File: config.mk
export PLATFORM = ihp-sg13g2
export DESIGN_NAME = output_fifo_reader
export DESIGN_NICKNAME = d
export VERILOG_FILES = /design/src/rtl/output_fifo_reader.sv
export SDC_FILE = /design/constraint.sdc
export NUM_CORES = 1
export LEC_CHECK = 0
export ABC_AREA = 1
export BUFFER_PORTS_ARGS = -buffer_cell sg13g2_buf_4
export CAP_MARGIN = 20
export CORE_AREA = 20 20 133 136
export DETAILED_ROUTE_END_ITERATION = 12
export DIE_AREA = 0 0 153 156
export HOLD_SLACK_MARGIN = 0.02
export PLACE_DENSITY = 0.83
export SYNTH_ARGS = -nofsm -noshare
export SYNTH_HDL_FRONTEND = slang
export SYNTH_SLANG_ARGS = --single-unit
File: constraint.sdc
create_clock -name clk -period 4.3 [get_ports clk]
set_clock_uncertainty 0.1 [all_clocks]
set_input_delay 0.215 -clock clk [delete_from_list [all_inputs] [get_ports clk]]
set_output_delay 0.215 -clock clk [all_outputs]
set_load 0.005 [all_outputs]
File: src/rtl/output_fifo_reader.sv
// Drains W-bit pixels from the output FIFO and packs them into WORD_W-bit words
// for CSR readout; each word is held until acknowledged, and a short tail word is flushed.
//
// state   | meaning
// IDLE    | waiting for start after reset
// FILL    | popping pixels into the pack buffer, at most one pop in flight
// PRESENT | word_data valid, holding until word_ack
// DONE    | frame finished, done held until the next start
module output_fifo_reader #(
  parameter int W      = 8,
  parameter int WORD_W = 32,
  parameter int CNT_W  = 20,
  localparam int LANES = WORD_W / W,
  localparam int LW    = $clog2(LANES) + 1
) (
  input  logic              clk,
  input  logic              rstn,
  input  logic [W-1:0]      fifo_rd_data,
  output logic              fifo_rd_en,
  input  logic              fifo_avail,
  input  logic              start,
  input  logic [CNT_W-1:0]  total,
  output logic [WORD_W-1:0] word_data,
  output logic [LW-1:0]     word_lanes,
  output logic              word_valid,
  input  logic              word_ack,
  output logic              busy,
  output logic              done
);

  typedef enum logic [1:0] {IDLE, FILL, PRESENT, DONE} state_t;

  localparam logic [LW-1:0] LANES_L = LW'(LANES);

  state_t           state;
  logic [CNT_W-1:0] remaining;
  logic [LW-1:0]    lane;
  logic             in_flight;
  logic [CNT_W-1:0] rem_next;
  logic [LW-1:0]    lane_next;

  // Counters as they will stand once the pixel returning this cycle is stored.
  always_comb begin
    rem_next  = remaining;
    lane_next = lane;
    if (in_flight) begin
      rem_next  = remaining - CNT_W'(1);
      lane_next = lane + LW'(1);
    end
  end

  always_ff @(posedge clk or negedge rstn) begin
    if (!rstn) begin
      state      <= IDLE;
      remaining  <= '0;
      lane       <= '0;
      in_flight  <= 1'b0;
      fifo_rd_en <= 1'b0;
      word_data  <= '0;
      word_lanes <= '0;
      word_valid <= 1'b0;
      busy       <= 1'b0;
      done       <= 1'b0;
    end else begin
      fifo_rd_en <= 1'b0;
      in_flight  <= fifo_rd_en;
      case (state)
        IDLE, DONE: begin
          if (start) begin
            if (total == '0) begin
              state <= DONE;
              done  <= 1'b1;
            end else begin
              state      <= FILL;
              busy       <= 1'b1;
              done       <= 1'b0;
              remaining  <= total;
              lane       <= '0;
              word_data  <= '0;
              fifo_rd_en <= fifo_avail;
            end
          end
        end
        FILL: begin
          if (in_flight) begin
            for (int i = 0; i < LANES; i++) begin
              if (lane == LW'(i)) word_data[i*W +: W] <= fifo_rd_data;
            end
            remaining <= rem_next;
            lane      <= lane_next;
          end
          if (in_flight && (lane_next == LANES_L || rem_next == '0)) begin
            state      <= PRESENT;
            word_valid <= 1'b1;
            word_lanes <= lane_next;
          end else if (fifo_avail && !fifo_rd_en && rem_next != '0 && lane_next < LANES_L) begin
            // A pop may issue on the same edge the previous pixel lands.
            fifo_rd_en <= 1'b1;
          end
        end
        PRESENT: begin
          if (word_ack) begin
            word_valid <= 1'b0;
            word_data  <= '0;
            word_lanes <= '0;
            lane       <= '0;
            if (remaining == '0) begin
              state <= DONE;
              busy  <= 1'b0;
              done  <= 1'b1;
            end else begin
              state <= FILL;
            end
          end
        end
        default: state <= IDLE;
      endcase
    end
  end

endmodule
# Word-level counts from Yosys, hierarchy flattened
# Index checks and enable logic that the tools add are counted.
dict set report op_classes {
  addsub 2
  magnitude_cmp 1
  n_eq_ne 17
  muxes 46
  n_reduce_logical 26
}
# op count
set op_table {}
lappend op_table {{$mux 32} 4}
lappend op_table {{$pmux 32 s3} 1}
lappend op_table {{$mux 20} 4}
lappend op_table {{$logic_not 20->1} 3}
lappend op_table {{$pmux 20 s2} 1}
lappend op_table {{$mux 8} 4}
lappend op_table {{$reduce_and 5->1} 5}
lappend op_table {{$ne 2x2->1 const B} 10}
lappend op_table {{$reduce_bool 20->1} 1}
lappend op_table {{$sub 20x1->20 const B} 1}
lappend op_table {{$mux 3} 6}
lappend op_table {{$mux 1} 14}
lappend op_table {{$reduce_and 4->1} 3}
lappend op_table {{$mux 2} 5}
lappend op_table {{$pmux 3 s3} 1}
lappend op_table {{$pmux 1 s2} 4}
lappend op_table {{$eq 3x2->1 const B} 2}
lappend op_table {{$pmux 2 s3} 1}
lappend op_table {{$pmux 3 s2} 1}
lappend op_table {{$reduce_and 3->1} 2}
lappend op_table {{$reduce_bool 2->1} 3}
lappend op_table {{$eq 2x2->1 const B} 2}
lappend op_table {{$logic_and 1x1->1} 4}
lappend op_table {{$add 3x1->3 const B} 1}
lappend op_table {{9 further kinds} 9}
dict set report word_totals {
  ff_bits 65
  in_bits 33
  output_inout_bits 39
  elab_cells 105
}

# Longest topological paths before layout
dict set report depth {
  depth_word 8
  ltp_mapped 16
  ltp_nobuf 16
}

# Worst setup path before layout
# No wires, ideal clock.
dict set report synth_timing {
  path_kind {register to register}
  start {reg in_flight}
  end {reg word_lanes[0]}
  setup_time_ns 0.120
  t_arrival_ns 1.428
  t_required_ns 4.080
  slack_ns 2.653
  path_stages_with_launch 15
  n_path_buf 1
  synth_period_minus_slack_ns 1.647
  cell_sequence {dfrbpq_1 > buf_16 > inv_8 > nor3_2 > nand2_2 > nor3_2 > nand3_1 > nand2_1 > nand2_1 > nor3_2 > nand3_1 > nand2_2 > nand3_1 > nand2_1 > nand2_1}
}
dict set report synth_via {
  elab_chain_len 6
  elab_cells_between_ends 10
  cone_classes {eq/ne (2); mux (4); reduce/logical (4)}
}
# item line_no
set synth_lines {}
lappend synth_lines {{start, declared} 38} ;# logic in_flight;
lappend synth_lines {{start signal, assigned} 66} ;# in_flight <= fifo_rd_en;
lappend synth_lines {{$mux 20 / $mux 3 (equally long branches)} 46} ;# if (in_flight) begin
lappend synth_lines {{$logic_not 20->1 / $eq 3x3->1 (equally long branches)} 92} ;# if (in_flight && (lane_next == LANES_L || rem_next == '0)) begin
lappend synth_lines {{$logic_or 1x1->1} 92}
lappend synth_lines {{$logic_and 1x1->1} 92}
lappend synth_lines {{$ne 2x2->1 (no line)} n/a}
lappend synth_lines {{$reduce_and 3->1 (no line)} n/a}
lappend synth_lines {{end signal, assigned} 95} ;# word_lanes <= lane_next;
lappend synth_lines {{end, declared} 24} ;# output logic [LW-1:0] word_lanes,
# Several ways; a longest one is shown, not always the timed one. The select of a mux whose other input is x is not followed.
# A chain may end at the register's enable or synchronous reset.

# Worst setup path in the final report
dict set report layout_timing {
  start {reg in_flight}
  end {reg word_lanes[1]}
}
# Same word-level chain as after synthesis.

==> out/qor.yml <==
drt:
  vias_per_cell: 6.07
  finalWirelength_um: 13300
  remaining_drc_errors: 0
  initialDrtViolationCount: 226
  drtAntennaViolNets: 0
  wl_per_cell_um: 25.8
  vias: 3134
  drt-pass1-iter-count: 4
sta:
  post-route-min-period_ps: 2070
  finalMaxSlewViolations: 0
  setup_violations: 0
  fin_tns_setup_ps: 0
  post-route-period-util_pct: 48.0
  worst-slew-pin-transition_ps: 287
  slew_headroom_pct: 88.6
  setup_ws_ps: 2230
  rsz0062_at_grt: "false"
  hold_ws_ps: 47.4
  fmax_mhz: 484
  finalHoldViolCount: 0
  drv_fanout: 1
placement:
  port_buffers: 71
  hpwlAfterDp_um: 10200
  dpl.cell_count: 466
  gp_congestion: 0.544
  place_ws_ps: 2280
  postPlaceCellArea_um2: 7290
synth:
  synth_area_um2: 6190
  ys_types: 27
  yosysWarnings: 1
  synth-seq-cells: 65
  seq_area_frac_synth_pct: 51.4
  ys.flop_type: "dfrbpq_1"
  synth.avg_cell_area_um2: 16.3
  synth_nets: 414
  postSynthCellCount: 381
worst_setup_path:
  arrival_ps: 2180
  start_kind: "flop"
  max_stage_delay_ps: 240
  cp.buffers_inverters: 1
  end_kind: "flop"
  crit_type: "reg -> reg"
  cpMostUsedCell: "nand2_1"
  cp_cell_sequence: "buf_1, nand2_1, nor2b_2, nand3_1, xnor2_1, nand2_1, nor2_1, nand2_1, nor2_2, nand3_1, nand2_2, nand3_1, nand2_1, nand2_1"
  cp_top_family: "simple AND/OR/NAND/NOR gates"
  worstPathRequired_ps: 4420
  cp_slowest_cell: "dfrbpq_1"
  crit_fanout: 8
grt:
  grt_overflow: 0
  grt_pass1_wl_um: 20900
  gr-usage-metal2_pct: 20.0
  use_metal4_pct: 0.136
  grtUsagemetal3_pct: 12.0
  top_usage_layer: "Metal2"
  first_global_vias: 3192
  antenna_found_initial: 0
  grt_max_degree: 17
  grt.total_usage_pct: 7.78
finish:
  stdcell_area_um2: 8050
  drive_above_1_share_pct: 20.2
  fin_nets: 536
  final-seq-area_um2: 3180
  num_antenna_cells: 0
  nFillCells: 609
  multiInputGateArea_um2: 2690
  final_cells: 516
  final_util_pct: 65.1
  area_growth_pct: 30.0
outcome:
  violations: "fanout limit"
  outcome: "finished, violations left"
floorplan:
  std_cell_rows: 29
  die_y_um: 156
  die_x_um: 153
  start_util_pct: 50.1
  design.die.area_um2: 23900
  core_area_um2: 12400
  pin_count: 72
  tap_cells: 0
flow_run:
  drv_cap: 0
clock_network:
  root_buffer: "buf_4"
  cts_setup_buffers: 0
  htreeDepth: 4
  clk_pin_slew_worst_paths_ps: 30
  clock_path_buffers: 2
  insertion_delay_ps: 330
  cts_tree: "done"
  cts_inserted_buffers: 17
  cts.sinks: 65
power:
  power_mw: 2.87
  leakagePower_nw: 331
  vdd_drop_max_v: 0.00346
  powerDensity_nw_per_um2: 356
min_path:
  min_path_type: "in -> reg"
state kept, by name (all words and copies together) (netlist names):
signal and cells:
word_valid 1, fifo_rd_en 1, in_flight 1, busy 1, state 2, word_lanes 3
done 1, remaining 20, lane 3, word_data 32
worst register-to-register path, stage by stage, from the launching register on:
cell	delay, ps
dfrbpq_1	240
buf_1	210
nand2_1	120
nor2b_2	120
nand3_1	150
xnor2_1	150
nand2_1	80
nor2_1	110
nand2_1	90
nor2_2	60
nand3_1	140
nand2_2	100
nand3_1	170
nand2_1	60
nand2_1	50
synth_stat cells (4+ instances only):
cell type	number	area [um^2]
a21oi_1	30	272
a22oi_1	9	97.6
buf_1	9	65.3
dfrbpq_1	65	3180
inv_1	34	185
mux2_1	32	581
nand2_1	71	515
nand2b_1	5	45.4
nand3_1	19	172
nand4_1	7	76.2
nor2_1	30	218
nor2_2	6	65.3
nor2b_1	15	136
nor3_1	4	36.3
nor4_1	5	54.4
o21ai_1	18	163
xnor2_1	4	58.1
cells by family (layout without fill, tap and decap cells):
family          after synthesis  count (layout)  share of synthesized area [%]
flops                        65              65                           51.4
simple gates                173             173                           23.5
compound gates               59              59                           9.08
mux                          32              32                           9.37
buf+inv                      46             181                           5.21
xor+xnor                      6               6                           1.41
final cells by class:
class / count / share of cell area (%)
sequential: 65 / 39.5
timing repair buffer: 114 / 18.7
clock buffer: 17 / 4.87
multi-input combinational: 270 / 33.4
inverter: 35 / 2.52
clock inverter: 15 / 1.01
routing by layer:
metal | vias up | wire length [um]
Metal5 | - | 18
Metal4 | 2 | 483
Metal3 | 96 | 5710
Metal2 | 1455 | 7110
Metal1 | 1581 | -
path summary, 6_finish.rpt:
path	from	end	slack, ps	depth (start not counted)
worst max-delay path	in_flight	word_lanes[1]	2230	14
worst min-delay path	total[0]	remaining[0]	50	4
worst max register to register	in_flight	word_lanes[1]	2230	14
worst min register to register	fifo_rd_en	in_flight	140	0
max in group asynchronous	rstn	word_data[10]	2970	5
min in group asynchronous	rstn	busy	360	2
timing repair:
item,CTS,global route
hold buffers,17,1
endpoints found under the setup margin,0,0
endpoints found under the hold margin,20,1
resized for setup,0,0
power by group:
group          switching, mW  internal, mW
registers              0.116          1.19
clock network          0.180         0.291
logic                  0.578         0.513
total                  0.875          1.99
placed cells by master, fill, tap and decap left out, types with 5 or more instances in the layout:
cell / Yosys / layout
nand4_1: 7 / 7
nand2_1: 71 / 71
dlygate4sd3_1: 0 / 18
a22oi_1: 9 / 9
buf_8: 0 / 16
nor4_1: 5 / 5
dfrbpq_1: 65 / 65
nor2b_1: 15 / 15
mux2_1: 32 / 32
a21oi_1: 30 / 30
nand2b_1: 5 / 5
o21ai_1: 18 / 18
nor2_1: 30 / 30
buf_4: 0 / 72
nand3_1: 19 / 19
buf_1: 9 / 25
nor2_2: 6 / 6
inv_1: 34 / 49
Note: power is estimated with default switching activity, not from simulation.
